## src/rtl/fetch_ctrl.sv

```systemverilog
// Instruction fetch controller: sequences word-aligned requests to instruction
// memory and hands instructions to decode through a registered IF/ID payload.
module fetch_ctrl #(
    parameter logic [31:0] RESET_PC    = 32'h0000_0000,
    parameter int unsigned BOOT_CYCLES = 1
) (
    input  logic        clk,
    input  logic        rst,
    input  logic        stall_i,
    input  logic        redirect_i,
    input  logic [31:0] redirect_pc_i,
    output logic        imem_req_o,
    output logic [31:0] imem_addr_o,
    input  logic        imem_ack_i,
    input  logic [31:0] imem_data_i,
    output logic        if_valid_o,
    output logic [31:0] if_pc_o,
    output logic [31:0] if_instr_o,
    output logic [31:0] pc_o
);

    typedef enum logic [1:0] {
        StBoot  = 2'd0,
        StFetch = 2'd1,
        StHold  = 2'd2
    } state_t;

    localparam logic [3:0] BOOT_INIT = 4'(BOOT_CYCLES);

    state_t      state_q, state_d;
    logic [3:0]  bootCnt_q, bootCnt_d;
    logic [31:0] pc_q, pc_d;
    logic [31:0] addr_q, addr_d;
    logic        discard_q, discard_d;
    logic        ifValid_q, ifValid_d;
    logic [31:0] ifPc_q, ifPc_d;
    logic [31:0] ifInstr_q, ifInstr_d;
    logic        skidValid_q, skidValid_d;
    logic [31:0] skidPc_q, skidPc_d;
    logic [31:0] skidInstr_q, skidInstr_d;

    logic [31:0] redirectTarget;
    logic [31:0] pcPlus4;

    assign redirectTarget = redirect_pc_i & 32'hFFFF_FFFC;
    assign pcPlus4        = pc_q + 32'd4;

    assign imem_req_o  = (state_q == StFetch);
    assign imem_addr_o = addr_q;
    assign if_valid_o  = ifValid_q;
    assign if_pc_o     = ifPc_q;
    assign if_instr_o  = ifInstr_q;
    assign pc_o        = pc_q;

    always_comb begin
        state_d     = state_q;
        bootCnt_d   = bootCnt_q;
        pc_d        = pc_q;
        discard_d   = discard_q;
        ifValid_d   = ifValid_q;
        ifPc_d      = ifPc_q;
        ifInstr_d   = ifInstr_q;
        skidValid_d = skidValid_q;
        skidPc_d    = skidPc_q;
        skidInstr_d = skidInstr_q;

        unique case (state_q)
            StBoot: begin
                if (bootCnt_q == 4'd0) begin
                    state_d = StFetch;
                end else begin
                    bootCnt_d = bootCnt_q - 4'd1;
                end
            end

            StFetch: begin
                // A request is always in flight here, so a redirect without an
                // ack must remember to throw away the stale response.
                if (redirect_i) begin
                    pc_d        = redirectTarget;
                    ifValid_d   = 1'b0;
                    skidValid_d = 1'b0;
                    discard_d   = !imem_ack_i;
                end else begin
                    if (ifValid_q && !stall_i) begin
                        ifValid_d = 1'b0;
                    end
                    if (imem_ack_i) begin
                        if (discard_q) begin
                            discard_d = 1'b0;
                        end else if (!ifValid_q || !stall_i) begin
                            ifValid_d = 1'b1;
                            ifPc_d    = addr_q;
                            ifInstr_d = imem_data_i;
                            pc_d      = pcPlus4;
                        end else begin
                            skidValid_d = 1'b1;
                            skidPc_d    = addr_q;
                            skidInstr_d = imem_data_i;
                            pc_d        = pcPlus4;
                            state_d     = StHold;
                        end
                    end
                end
            end

            StHold: begin
                if (redirect_i) begin
                    pc_d        = redirectTarget;
                    ifValid_d   = 1'b0;
                    skidValid_d = 1'b0;
                    state_d     = StFetch;
                end else if (!stall_i) begin
                    ifValid_d   = skidValid_q;
                    ifPc_d      = skidPc_q;
                    ifInstr_d   = skidInstr_q;
                    skidValid_d = 1'b0;
                    state_d     = StFetch;
                end
            end

            default: begin
                state_d = StBoot;
            end
        endcase
    end

    // The address register only follows pc when no request is waiting for its ack.
    always_comb begin
        addr_d = pc_d;
        if (imem_req_o && !imem_ack_i) begin
            addr_d = addr_q;
        end
    end

    always_ff @(posedge clk or posedge rst) begin
        if (rst) begin
            state_q     <= StBoot;
            bootCnt_q   <= BOOT_INIT;
            pc_q        <= RESET_PC;
            addr_q      <= RESET_PC;
            discard_q   <= 1'b0;
            ifValid_q   <= 1'b0;
            ifPc_q      <= 32'd0;
            ifInstr_q   <= 32'd0;
            skidValid_q <= 1'b0;
            skidPc_q    <= 32'd0;
            skidInstr_q <= 32'd0;
        end else begin
            state_q     <= state_d;
            bootCnt_q   <= bootCnt_d;
            pc_q        <= pc_d;
            addr_q      <= addr_d;
            discard_q   <= discard_d;
            ifValid_q   <= ifValid_d;
            ifPc_q      <= ifPc_d;
            ifInstr_q   <= ifInstr_d;
            skidValid_q <= skidValid_d;
            skidPc_q    <= skidPc_d;
            skidInstr_q <= skidInstr_d;
        end
    end

endmodule

```

## config.mk

```make
export PLATFORM = asap7
export DESIGN_NAME = fetch_ctrl
export DESIGN_NICKNAME = d
export VERILOG_FILES = /design/src/rtl/fetch_ctrl.sv
export SDC_FILE = /design/constraint.sdc
export NUM_CORES = 1
export LEC_CHECK = 0
export BUFFER_PORTS_ARGS = -buffer_cell BUFx2_ASAP7_75t_R
export CAP_MARGIN = 10
export CORE_MARGIN = 2
export CORE_UTILIZATION = 35
export CORNER = TC
export CTS_BUF_LIST = BUFx8_ASAP7_75t_R
export CTS_CLUSTER_DIAMETER = 25
export CTS_CLUSTER_SIZE = 25
export DETAILED_ROUTE_END_ITERATION = 8
export SLEW_MARGIN = 20
export SYNTH_ARGS = -nofsm -noshare
export SYNTH_HDL_FRONTEND = slang
export SYNTH_SLANG_ARGS = --single-unit
```

## constraint.sdc

```tcl
# times in ps, capacitances in fF
create_clock -name clk -period 1490 [get_ports clk]
set_clock_uncertainty 20 [all_clocks]
set_input_delay 149 -clock clk [delete_from_list [all_inputs] [get_ports clk]]
set_output_delay 149 -clock clk [all_outputs]
set_load 2 [all_outputs]
```

==> impl_summary.txt, run 1 <==
----------------------------------------------------
[Detailed routing]
  Post-route DRC ... 0
  M2 wire length ... 1.65 mm
  Average detailed-routed wire length per instance ... ~2.6 um
  M4 routed wirelength ... 419 um
  Total wire length ... roughly 4.1 mm
  Starting DRT DRC Count ... ~320
  DRT antenna net count ... 0
  Routed length on M3 ... about 1.9 mm
  Per-cell via count in the routed design ... 7.33
  Detailed-routing iteration count for the pre-antenna-repair pass ... 4
  Number of vias in the routed layout ... around 12000

[Cells and area]
  Filler Cell Count ... 2296
  Antenna diodes ... 0
  Finished Cell Area ... about 180 sq um
  Layout overhead on the synthesized area ... 17.4%
  Post-layout nets ... 1519
  Share of cells above drive strength 1 ... around 30%

[Floorplanning]
  Area of the die ... ~630 sq um
  Area of the core region ... about 440 sq um
  Height of the die ... roughly 25 um
  Initial core utilization ... a little over a third
  Rows ... 77
  Boundary Pins ... ~200
  Die width ... approximately 25 um

[Setup path]
  Worst endpoint data arrival time ... about 480 ps
  Required time of the critical path ... around 1300 ps
  Class of the most critical setup path ... flip-flop to output pin
  Worst-path fanout max ... 20
  Critical path launch point type ... flip-flop
  Critical path endpoint category ... output pin

[Logic synthesis]
  Synth warn ... 1
  Largest area contributor in the synthesized netlist ... DFFASRHQNx1_ASAP7_75t_R
  Register bit count reported by yosys ... 201
  Count of unique library cells instantiated by Yosys ... 36
  Per-instance average area after synthesis ... around 0.14 sq um
  Share of synthesized area occupied by flip-flops and latches ... between 40% and 50%
  Area contributors post-synth ... DFFASRHQNx1_ASAP7_75t_R 49%, NAND2x1_ASAP7_75t_R 8.1%, AO21x1_ASAP7_75t_R 6.3%
  Top cell type's share of synthesized area ... between 40% and 50%
  Post-synthesis cell area ... around 160 sq um
  Syn Inst Count ... between 1000 and 1500

[CTS]
  Maximum level of the CTS H-tree ... 1
  Skew-Pair Late Insertion Delay ... 83 ps
  CTS hold repair buffers ... 0
  Clock tree from TritonCTS ... done
  Cell at the root of the clock tree ... BUFx8_ASAP7_75t_R
  Maximum clock insertion buffer count ... 3
  CTS Buf Count ... 12
  Total number of clock tree sinks ... 201
  PostCTS Resize Cnt ... 0
  CTS clk-pin slew, worst paths ... between 20 and 30 ps
  Setup bufs post-CTS ... 0

[Pwr]
  Pwr per Cell Area ... 2280 nW/um^2
  Static leakage ... ~0.13 uW
  Max rail drop VDD ... about 1200 uV

[STA]
  Slew Limit Headroom ... 17.8%
  Measured slew at the worst slew-check pin ... ~260 ps
  Period minus WS final ... 648 ps
  RSZ-0062 raised after global routing ... no
  Post-Route Setup TNS ... 0 ps
  Final number of setup-violating endpoints ... 0
  Fmax ... between 1.5 and 2 GHz
  Pins over their slew limit ... 0
  Post-route worst setup slack ... approximately 840 ps
  Part of the cycle the worst path needs ... a little over two fifths
  Hold violation total from the final report ... 0

[Global route]
  Total gr overflow ... 0
  Via count of the first global-routing pass ... a little over 10000
  Overall track demand over capacity in global routing ... 7.57%
  Largest net degree at the start of global routing ... around 130
  Wire length of the first global-routing pass ... 6.19 mm

[Placement]
  Gpl congestion ... roughly 0.55
  # port buffers ... 196
  DP Area ... 179 sq um
  Setup slack at placement ... 945 ps
  HPWL after detailed placement ... ~2.8 mm

[Job]
  Maximum capacitance violations ... 0

[Hold path]
  Type of the worst min-delay path ... flip-flop to flip-flop

[Outcome]
  Outcome ... completed

----------------------------------------------------
[synth_stat cells]
cell type / count
AND2x2_ASAP7_75t_R: 11
AND3x1_ASAP7_75t_R: 30
AND4x1_ASAP7_75t_R: 5
AO211x2_ASAP7_75t_R: 2
AO21x1_ASAP7_75t_R: 112
AO21x2_ASAP7_75t_R: 1
AO221x1_ASAP7_75t_R: 5
AO222x2_ASAP7_75t_R: 2
AO22x1_ASAP7_75t_R: 1
AO32x1_ASAP7_75t_R: 14
AOI211x1_ASAP7_75t_R: 2
AOI21x1_ASAP7_75t_R: 9
AOI221x1_ASAP7_75t_R: 1
AOI22x1_ASAP7_75t_R: 3
BUFx2_ASAP7_75t_R: 81
BUFx3_ASAP7_75t_R: 1
BUFx6f_ASAP7_75t_R: 2
DFFASRHQNx1_ASAP7_75t_R: 201
INVx1_ASAP7_75t_R: 142
NAND2x1_ASAP7_75t_R: 145
NAND3x1_ASAP7_75t_R: 2
NOR2x1_ASAP7_75t_R: 34
NOR3x1_ASAP7_75t_R: 4
OA211x2_ASAP7_75t_R: 77
OA21x2_ASAP7_75t_R: 86
OA22x2_ASAP7_75t_R: 3
OA31x2_ASAP7_75t_R: 1
OAI21x1_ASAP7_75t_R: 10
OAI22x1_ASAP7_75t_R: 1
OR2x2_ASAP7_75t_R: 27
OR3x1_ASAP7_75t_R: 46
OR4x1_ASAP7_75t_R: 25
OR5x1_ASAP7_75t_R: 11
TIEHIx1_ASAP7_75t_R: 1
XNOR2x2_ASAP7_75t_R: 9
XOR2x2_ASAP7_75t_R: 1
[per-stage QoR]
stage / utilization [%] / hold slack, ps / total power (uW) / instances
after detailed placement: 40.8 / 40.8 / 339 / 1585
after floorplan: - / 36.6 / 303 / 1308
after global routing: 41.9 / 42.8 / 436 / 1605
after global placement: 40.8 / 38.7 / 338 / 1585
after CTS: 41.4 / 39.9 / 422 / 1600
final: 41.9 / 39.2 / 419 / 1605
[placed cells by master, fill, tap and decap left out, types with 3 or more instances in the layout]
master,Yosys,final
AOI21x1_ASAP7_75t_R,9,9
OA22x2_ASAP7_75t_R,3,3
XNOR2x2_ASAP7_75t_R,9,9
NOR2x1_ASAP7_75t_R,34,34
OA211x2_ASAP7_75t_R,77,77
OR2x2_ASAP7_75t_R,27,27
BUFx8_ASAP7_75t_R,0,13
INVx1_ASAP7_75t_R,142,142
TIEHIx1_ASAP7_75t_R,1,201
AND3x1_ASAP7_75t_R,30,30
BUFx24_ASAP7_75t_R,0,4
OR3x1_ASAP7_75t_R,46,46
AND4x1_ASAP7_75t_R,5,5
NAND2x1_ASAP7_75t_R,145,145
BUFx3_ASAP7_75t_R,1,9
AND2x2_ASAP7_75t_R,11,11
OR5x1_ASAP7_75t_R,11,11
OR4x1_ASAP7_75t_R,25,25
OA21x2_ASAP7_75t_R,86,86
AO32x1_ASAP7_75t_R,14,14
BUFx2_ASAP7_75t_R,81,196
AO221x1_ASAP7_75t_R,5,5
AOI22x1_ASAP7_75t_R,3,3
AO21x1_ASAP7_75t_R,112,111
DFFASRHQNx1_ASAP7_75t_R,201,201
NOR3x1_ASAP7_75t_R,4,4
OAI21x1_ASAP7_75t_R,10,10
[flip-flops by register name, indices dropped and copies added, names as in the netlist]
| signal | count |
|---|---|
| if_valid_o | 1 |
| discard_q | 1 |
| bootCnt_q | 4 |
| imem_addr_o | 32 |
| skidPc_q | 32 |
| if_instr_o | 32 |
| if_pc_o | 32 |
| skidInstr_q | 32 |
| state_q | 2 |
| pc_o | 32 |
| skidValid_q | 1 |
[worst max-delay path, stage by stage (launching register included)]
cell and delay, ps:
DFFASRHQNx1_ASAP7_75t_R 98, BUFx3_ASAP7_75t_R 55, NAND2x1_ASAP7_75t_R 79, INVx1_ASAP7_75t_R 104, BUFx2_ASAP7_75t_R 51
[cells by family (layout without fill, tap and decap cells)]
kind of cell	Yosys count	in the layout	share of synthesized area [%]
AOI/OAI and AO/OA	330	330	22.4
other	1	201	0.0280
xor gates and xnor gates	10	10	1.03
and+or+nand+nor	340	340	19.8
DFF	201	201	48.8
buffers and inverters	226	369	8.00
[area by class of cell]
cell class,instances,area (sq um),share of cell area (%)
sequential,201,76.2,41.5
inverter,142,6.25,3.41
clock buffer,13,2.27,1.24
clock inverter,2,0.481,0.262
tap,154,4.49,2.45
tie,201,8.79,4.79
multi-input combinational,680,67.5,36.8
timing repair buffer,212,17.5,9.53
[power breakdown]
group | internal [uW] | switching (uW)
combinational | 63.8 | 66.8
clock | 31.6 | 52.8
sequential | 181 | 22.4
[metal layers]
metal / up-vias / track usage [%] / part of all wire (%)
M1: 4220 / - / -
M2: 6758 / 17.6 / 40
M3: 661 / 14.7 / 47
M4: 126 / 3.13 / 10
M5: 0 / 1.59 / 3.5
M6: 0 / 0 / 0
M7: - / 0 / 0
[final timing paths]
kind	cells after the start	slack, ps	start	endpoint
hold reg to reg	1	39	bootCnt_q[3]$_DFFE_PP0P_	bootCnt_q[3]$_DFFE_PP0P_
min in group asynchronous	2	53	rst	if_instr_o[16]$_DFFE_PP0P_
setup / recovery	4	842	state_q[1]$_DFFE_PP0P_	imem_req_o
setup reg to reg	8	966	state_q[1]$_DFFE_PP0P_	skidInstr_q[16]$_DFFE_PP0P_
hold / removal	1	39	bootCnt_q[3]$_DFFE_PP0P_	bootCnt_q[3]$_DFFE_PP0P_
max in group asynchronous	4	1182	rst	imem_addr_o[29]$_DFFE_PP0N_
No activity file was read; power rests on OpenSTA's default activity.
==> inputs of run 2 (changes only) <==
Clock period 1490 ps to 620 ps, I/O delays scaled along.
==> run 2 against run 1 <==
Clock-buffer cell count did not move. Non-clock buffer count up 78. Wire length is 0.51% higher. Via count grew 2.4%. Utilization grew 1.1 points. Sequential share of layout area down 1.1 points. Sequential power is 140% higher. Critical path depth rose by 4. Die area unchanged. Largest cell class unchanged.
==> impl_summary.txt, run 2 (synthesis results as in run 1) <==
----------------------------------------------------
[Outcome]
  Outcome ... completed

[Cells and area]
  Layout overhead on the synthesized area ... 20.5%
  Leading cell types in the layout, fill and taps excluded ... 272 x BUFx2_ASAP7_75t_R, 201 x DFFASRHQNx1_ASAP7_75t_R, 201 x TIEHIx1_ASAP7_75t_R
  Antenna diodes ... 0 (unchanged)
  Most common cell after layout, fill and taps aside ... BUFx2_ASAP7_75t_R
  Post-layout nets ... 1597 (+5.1%)
  Share of cells above drive strength 1 ... 34.4% (+3.5 points)
  Final non-filler cell total ... 1683 (+4.9%)

[Floorplanning]
  Die width ... 25.1 um (unchanged)
  Rows ... 77 (unchanged)
  Boundary Pins ... 199 (unchanged)
  Area of the core region ... 438 sq um (unchanged)
  Height of the die ... 25.1 um (unchanged)
  Initial core utilization ... 35.7% (unchanged)
  Area of the die ... 631 sq um (unchanged)

[Setup path]
  Required time of the critical path ... 666 ps (-655 ps)
  Worst flop-to-flop path endpoint ... skidPc_q[13]$_DFFE_PP0P_
  Worst reg-to-reg setup slack ... 50 ps (-916 ps)
  Reg2reg path depth ... 8 (unchanged)
  Reg-to-Reg Start ... state_q[1]$_DFFE_PP0P_
  Worst endpoint data arrival time ... 615 ps (+136 ps)
  Critical path endpoint category ... flip-flop
  Critical path launch point type ... flip-flop
  Class of the most critical setup path ... flip-flop to flip-flop
  Worst-path fanout max ... 72 (+260%)

[Placement]
  Gpl congestion ... 0.559 (+1.4%)
  # port buffers ... 196 (unchanged)
  Number of placed instances with taps included ... 1589 (+0.25%)
  HPWL after detailed placement ... 2.87 mm (+2.3%)
  Setup slack at placement ... 134 ps (-810 ps)

[Pwr]
  Max rail drop VDD ... 2090 uV (+74%)
  Sequential cell fraction of total power ... 48.3% (-0.4 points)
  Static leakage ... 0.130 uW (+2.3%)
  Sw Share ... 34.0% (+0.10 points)
  Switching power of the nets ... 345 uW (+140%)
  Pwr per Cell Area ... 5390 nW/um^2 (+140%)
  Internal power of the cells ... 670 uW (+140%)
  Clk network pwr share ... 20.1% (about the same)
  Fraction of power consumed by combinational cells ... 31.7% (+0.5 points)

[Detailed routing]
  Post-route DRC ... 0 (unchanged)
  DRT antenna net count ... 0 (unchanged)
  Per-cell via count in the routed design ... 7.16 (-2.4%)
  Detailed-routing iteration count for the pre-antenna-repair pass ... 4 (unchanged)
  Average detailed-routed wire length per instance ... 2.48 um (-4.2%)
  Number of vias in the routed layout ... 12000 (+2.4%)
  Starting DRT DRC Count ... 349 (+10%)
  Total wire length ... 4.17 mm (+0.51%)

[Global route]
  Total gr overflow ... 0 (unchanged)
  Overall track demand over capacity in global routing ... 7.63% (+0.060 points)
  Via count of the first global-routing pass ... 10500 (+2.7%)
  Wire length of the first global-routing pass ... 6.28 mm (+1.4%)
  Largest net degree at the start of global routing ... 129 (unchanged)

[CTS]
  Skew-Pair Late Insertion Delay ... 81 ps (-2 ps)
  CTS clk-pin slew, worst paths ... 30 ps (about the same)
  Maximum clock insertion buffer count ... 3 (unchanged)
  Total number of clock tree sinks ... 201 (unchanged)
  CTS Buf Count ... 12 (unchanged)
  Setup bufs post-CTS ... 0 (unchanged)
  Clock tree from TritonCTS ... done
  Cell at the root of the clock tree ... BUFx8_ASAP7_75t_R
  Maximum level of the CTS H-tree ... 1 (unchanged)

[STA]
  Hold violation total from the final report ... 0 (unchanged)
  Part of the cycle the worst path needs ... between 90% and 100%
  Slew Limit Headroom ... 33.6% (+16 points)
  Measured slew at the worst slew-check pin ... 212 ps (-50.4 ps)
  Final number of setup-violating endpoints ... 0 (unchanged)
  Fmax ... ~1.8 GHz
  Post-route worst setup slack ... 50.2 ps (-792 ps)
  Pins over their slew limit ... 0 (unchanged)
  RSZ-0062 raised after global routing ... no
  Period minus WS final ... 570 ps
  Post-Route Setup TNS ... 0 ps (unchanged)

[Job]
  Maximum capacitance violations ... 0 (unchanged)

[Hold path]
  Type of the worst min-delay path ... primary input to async pin

----------------------------------------------------
-- run 2: cell count changes in the layout (fill, tap and decap cells not counted) --
| cell | previous run | this run |
|---|---|---|
| INVx5_ASAP7_75t_R | 0 | 1 |
| BUFx2_ASAP7_75t_R | 196 | 272 |
| BUFx16f_ASAP7_75t_R | 1 | 0 |
| BUFx24_ASAP7_75t_R | 4 | 1 |
| INVx4_ASAP7_75t_R | 1 | 0 |
| BUFx6f_ASAP7_75t_R | 1 | 7 |
-- run 2: power groups by stage --
stage / Clock (uW) / Sequential [uW] / Combinational [uW]
floorplan: 0 / 494 / 231
global placement: 0 / 500 / 313
detailed placement: 0 / 500 / 314
CTS: 208 / 490 / 324
global route: 219 / 495 / 340
finish: 204 / 490 / 322
-- run 2: through the flow --
stage	utilization [%]	power [uW]	instance area [sq um]	hold WS (ps)
3_5_place_dp	40.9	814	179	42.4
5_1_grt	43.0	1050	188	0.0429
4_1_cts	42.8	1020	187	0.135
6_report	43.0	1020	188	1.52
3_3_place_gp	40.9	812	179	38.6
2_1_floorplan	-	725	165	36.6
-- run 2: layout make-up --
class / instances / area (sq um)
Timing Repair Buffer: 290 / 22.3
Clock buffer: 13 / 2.27
Sequential cell: 201 / 76.2
Tie cell: 201 / 8.79
Tap cell: 154 / 4.49
Clock inverter: 2 / 0.481
Fill cell: 2232 / 250
Multi-Input combinational cell: 680 / 67.5
Inverter: 142 / 6.27
-- run 2: metal layers --
| layer | vias up | share of wire [%] | wire length [um] | track usage (%) |
|---|---|---|---|---|
| M7 | - | 0 | 0 | 0 |
| M6 | 2 | 0 | 0 | 0 |
| M5 | 2 | 3.7 | 155 | 1.70 |
| M4 | 131 | 11 | 452 | 2.84 |
| M3 | 759 | 45 | 1860 | 14.3 |
| M2 | 6773 | 41 | 1700 | 18.7 |
| M1 | 4376 | - | - | - |
-- run 2: worst max path at each step --
| stage | startpoint | end | slack [ps] | cells past startpoint |
|---|---|---|---|---|
| 2_1_floorplan | rst | bootCnt_q[0]$_DFFE_PP1P_ | 155 | 1 |
| 3_3_place_gp | state_q[1]$_DFFE_PP0P_ | skidInstr_q[18]$_DFFE_PP0P_ | 140 | 7 |
| 3_5_place_dp | state_q[1]$_DFFE_PP0P_ | skidInstr_q[31]$_DFFE_PP0P_ | 134 | 7 |
| 4_1_cts | state_q[1]$_DFFE_PP0P_ | imem_req_o | 103 | 3 |
| 5_1_grt | state_q[1]$_DFFE_PP0P_ | skidPc_q[9]$_DFFE_PP0P_ | 40 | 8 |
| 6_report | state_q[1]$_DFFE_PP0P_ | skidPc_q[13]$_DFFE_PP0P_ | 50 | 8 |
-- run 2: worst max-delay path: stages (launching register included) --
cell	delay, ps
DFFASRHQNx1_ASAP7_75t_R	103
INVx1_ASAP7_75t_R	74
BUFx3_ASAP7_75t_R	51
OR3x1_ASAP7_75t_R	45
OR3x1_ASAP7_75t_R	36
BUFx10_ASAP7_75t_R	34
BUFx24_ASAP7_75t_R	55
NAND2x1_ASAP7_75t_R	32
OA21x2_ASAP7_75t_R	26
-- run 2: repair_timing --
action	CTS	global route
hold endpoints to repair	106	2
hold buffers	74	2
resized for setup	0	0
==> inputs of run 3 (changes only) <==
Settings changed: ABC_AREA set to 1.
==> run 3 against run 2 <==
Total power rose by 94%. Cell area rose by 5.3%. Sequential power rose by 62%. Clock-buffer cell count did not move. Sequential share of layout area fell by 2.0 points. Flip-flop and latch count did not move. Largest cell class unchanged.
==> impl_summary.txt, run 3 <==
----------------------------------------------------
[Outcome]
  Outcome ... completed

[Global route]
  Overall track demand over capacity in global routing ... 7.02% (-0.61 points)
  Wire length of the first global-routing pass ... 6.16 mm (-1.8%)
  Via count of the first global-routing pass ... 10900 (+3.0%)
  Largest net degree at the start of global routing ... 127 (-1.6%)
  Total gr overflow ... 0 (unchanged)

[Placement]
  # port buffers ... 196 (unchanged)
  Setup slack at placement ... 168 ps (+33.2 ps)
  HPWL after detailed placement ... 2.89 mm (+0.47%)
  DP Area ... 190 sq um (+6.1%)
  Gpl congestion ... 0.567 (+1.5%)

[STA]
  Hold violation total from the final report ... 0 (unchanged)
  Pins over their slew limit ... 0 (unchanged)
  Measured slew at the worst slew-check pin ... 269 ps (+56.1 ps)
  Fmax ... 1.99 GHz (+13%)
  RSZ-0062 raised after global routing ... no
  Hold Worst Slack ... 2.65 ps (+1.13 ps)
  Post-Route Setup TNS ... 0 ps (unchanged)
  Post-route worst setup slack ... 117 ps (+67.3 ps)
  Part of the cycle the worst path needs ... 81.1% (-11 points)
  Final number of setup-violating endpoints ... 0 (unchanged)
  Slew Limit Headroom ... 16.1% (-18 points)
  Period minus WS final ... 503 ps (-67.3 ps)

[Setup path]
  Class of the most critical setup path ... flip-flop to flip-flop
  Required time of the critical path ... 663 ps (-3 ps)
  Most common cell type on the critical path ... AND2x2_ASAP7_75t_R
  Reg2reg path depth ... 7 (-1)
  Critical path launch point type ... flip-flop
  Critical path endpoint category ... flip-flop
  Worst-path fanout max ... 126 (+75%)
  Worst flop-to-flop path endpoint ... skidInstr_q[23]$_DFFE_PP0P_
  Critical Path Max Stage Delay ... 86 ps (-17 ps)
  Worst endpoint data arrival time ... 545 ps (-70 ps)
  Worst reg-to-reg setup slack ... 117 ps (+67 ps)
  Critical path, cell by cell ... NAND2x2 -> INVx4 -> AND2x2 -> AND2x2 -> BUFx10 -> NOR2x1 -> AO21x1
  Slowest stage cell on the critical path ... DFFASRHQNx1_ASAP7_75t_R
  Reg-to-Reg Start ... state_q[1]$_DFFE_PP0P_

[Pwr]
  Max rail drop VDD ... 3790 uV (+81%)
  Static leakage ... 0.128 uW (-1.1%)
  Pwr per Cell Area ... 9940 nW/um^2 (+84%)

[Logic synthesis]
  Count of unique library cells instantiated by Yosys ... 35 (-2.8%)
  Most numerous cell in the Yosys netlist ... NOR2x1_ASAP7_75t_R
  Register bit count reported by yosys ... 201 (unchanged)
  Share of flip-flops with an asynchronous set or reset after synthesis ... 100% (unchanged)
  Top cell type's share of synthesized area ... 45.5% (-3.3 points)
  Per-instance average area after synthesis ... 0.132 sq um (-6.1%)
  Post-synthesis cell area ... 168 sq um (+7.3%)
  Area contributors post-synth ... DFFASRHQNx1_ASAP7_75t_R 45%, NOR2x1_ASAP7_75t_R 14%, AO21x1_ASAP7_75t_R 11%
  Synth warn ... 1 (unchanged)
  Syn Inst Count ... 1265 (+14%)
  Commonest cells post-synth ... 259 x NOR2x1_ASAP7_75t_R, 219 x AO21x1_ASAP7_75t_R, 201 x DFFASRHQNx1_ASAP7_75t_R
  Share of synthesized area occupied by flip-flops and latches ... 45.5% (-3.3 points)
  Dominant register cell in the synthesized netlist ... DFFASRHQNx1_ASAP7_75t_R
  Largest area contributor in the synthesized netlist ... DFFASRHQNx1_ASAP7_75t_R

[Cells and area]
  Most common cell after layout, fill and taps aside ... BUFx2_ASAP7_75t_R
  Final core occ ... 42.1% (-0.92 points)
  Finished Cell Area ... 198 sq um (+5.3%)
  Share of cells above drive strength 1 ... 26.2% (-8.2 points)
  Leading cell types in the layout, fill and taps excluded ... 270 x BUFx2_ASAP7_75t_R, 259 x NOR2x1_ASAP7_75t_R, 219 x AO21x1_ASAP7_75t_R
  Antenna diodes ... 0 (unchanged)
  Post-layout nets ... 1768 (+11%)
  Layout overhead on the synthesized area ... 18.3%

[CTS]
  Maximum level of the CTS H-tree ... 1 (unchanged)
  Total number of clock tree sinks ... 201 (unchanged)
  Cell at the root of the clock tree ... BUFx8_ASAP7_75t_R
  CTS Buf Count ... 12 (unchanged)
  CTS clk-pin slew, worst paths ... 28 ps (-2 ps)
  CTS hold repair buffers ... 74 (unchanged)
  Clock tree from TritonCTS ... done
  Setup bufs post-CTS ... 0 (unchanged)
  Maximum clock insertion buffer count ... 3 (unchanged)
  Skew-Pair Late Insertion Delay ... 82 ps (about the same)
  PostCTS Resize Cnt ... 0 (unchanged)

[Detailed routing]
  Detailed-routing iteration count for the pre-antenna-repair pass ... 4 (unchanged)
  Post-route DRC ... 0 (unchanged)
  Starting DRT DRC Count ... 252 (-28%)
  DRT antenna net count ... 0 (unchanged)
  Number of vias in the routed layout ... 12000 (-0.40%)
  Per-cell via count in the routed design ... 6.45 (-9.9%)
  Total wire length ... 3.99 mm (-4.4%)
  Average detailed-routed wire length per instance ... 2.14 um (-13%)

[Floorplanning]
  Rows ... 80 (+3.9%)
  Initial core utilization ... 35.6% (-0.12 points)
  Boundary Pins ... 199 (unchanged)
  Area of the die ... 670 sq um (+6.1%)
  Height of the die ... 25.9 um (+3.0%)
  Die width ... 25.9 um (+3.0%)
  Area of the core region ... 471 sq um (+7.6%)

[Hold path]
  Type of the worst min-delay path ... primary input to async pin

[Job]
  Maximum capacitance violations ... 0 (unchanged)

----------------------------------------------------
## run 3: cell types whose count changed after synthesis, sizes merged, moves of 58 or more
cell / delta
INV: +58
NAND2: -76
NOR2: +231
OA211: -77
AO21: +127
OA21: -60
## run 3: how the worst max path moves through the flow
stage / startpoint / slack (ps) / depth (start not counted) / to
after floorplan: rst / 155 / 1 / bootCnt_q[0]$_DFFE_PP1P_
after global placement: state_q[1]$_DFFE_PP0P_ / 171 / 9 / imem_addr_o[9]$_DFFE_PP0N_
after detailed placement: state_q[1]$_DFFE_PP0P_ / 168 / 9 / imem_addr_o[9]$_DFFE_PP0N_
after CTS: state_q[1]$_DFFE_PP0P_ / 166 / 9 / imem_addr_o[9]$_DFFE_PP0N_
after global routing: state_q[1]$_DFFE_PP0P_ / 126 / 7 / skidInstr_q[18]$_DFFE_PP0P_
final: state_q[1]$_DFFE_PP0P_ / 117 / 7 / skidInstr_q[23]$_DFFE_PP0P_
## run 3: through the flow
step / total power [uW] / std cells
finish: 1970 / 1860
global route: 2060 / 1860
floorplan: 1580 / 1465
CTS: 1990 / 1860
detailed placement: 1780 / 1771
global placement: 1780 / 1771
## run 3: layout make-up
type	count	area [sq um]
multi-input combinational	799	75.6
fill	2481	273
tie	201	8.79
clock inverter	2	0.481
sequential	201	76.2
tap	160	4.67
clock buffer	13	2.27
inverter	200	9.08
timing repair buffer	284	21.3
## run 3: critical path: cells and delay by family, from the launching register on
| family | cells | cell delay [ps] |
|---|---|---|
| AND/OR/NAND/NOR | 4 | 160 |
| buffers and inverters | 2 | 95 |
| flip-flops | 1 | 86 |
| AO/OA/AOI/OAI | 1 | 24 |
## run 3: metal layers
| metal | wire length [um] | up-vias | share of wire [%] | global-route usage [%] |
|---|---|---|---|---|
| M1 | - | 4618 | - | - |
| M2 | 1680 | 6654 | 42 | 17.4 |
| M3 | 1830 | 601 | 46 | 13.6 |
| M4 | 372 | 122 | 9.3 | 2.19 |
| M5 | 103 | 0 | 2.6 | 1.13 |
| M6 | 0 | 0 | 0 | 0 |
| M7 | 0 | - | 0 | 0 |
## run 3: power breakdown
group | internal, uW | total, uW | switching, uW
combinational | 434 | 979 | 544
sequential | 637 | 792 | 155
clock | 76.0 | 201 | 125
## run 3: cell families (layout without fill, tap and decap cells)
group           after synthesis  in the layout  synth area share, %
buf+inv                     264            499                 9.40
flops                       201            201                 45.5
other cells                   1            201               0.0261
simple gates                440            440                 23.9
xor+xnor                      4              4                0.383
compound gates              355            355                 20.8
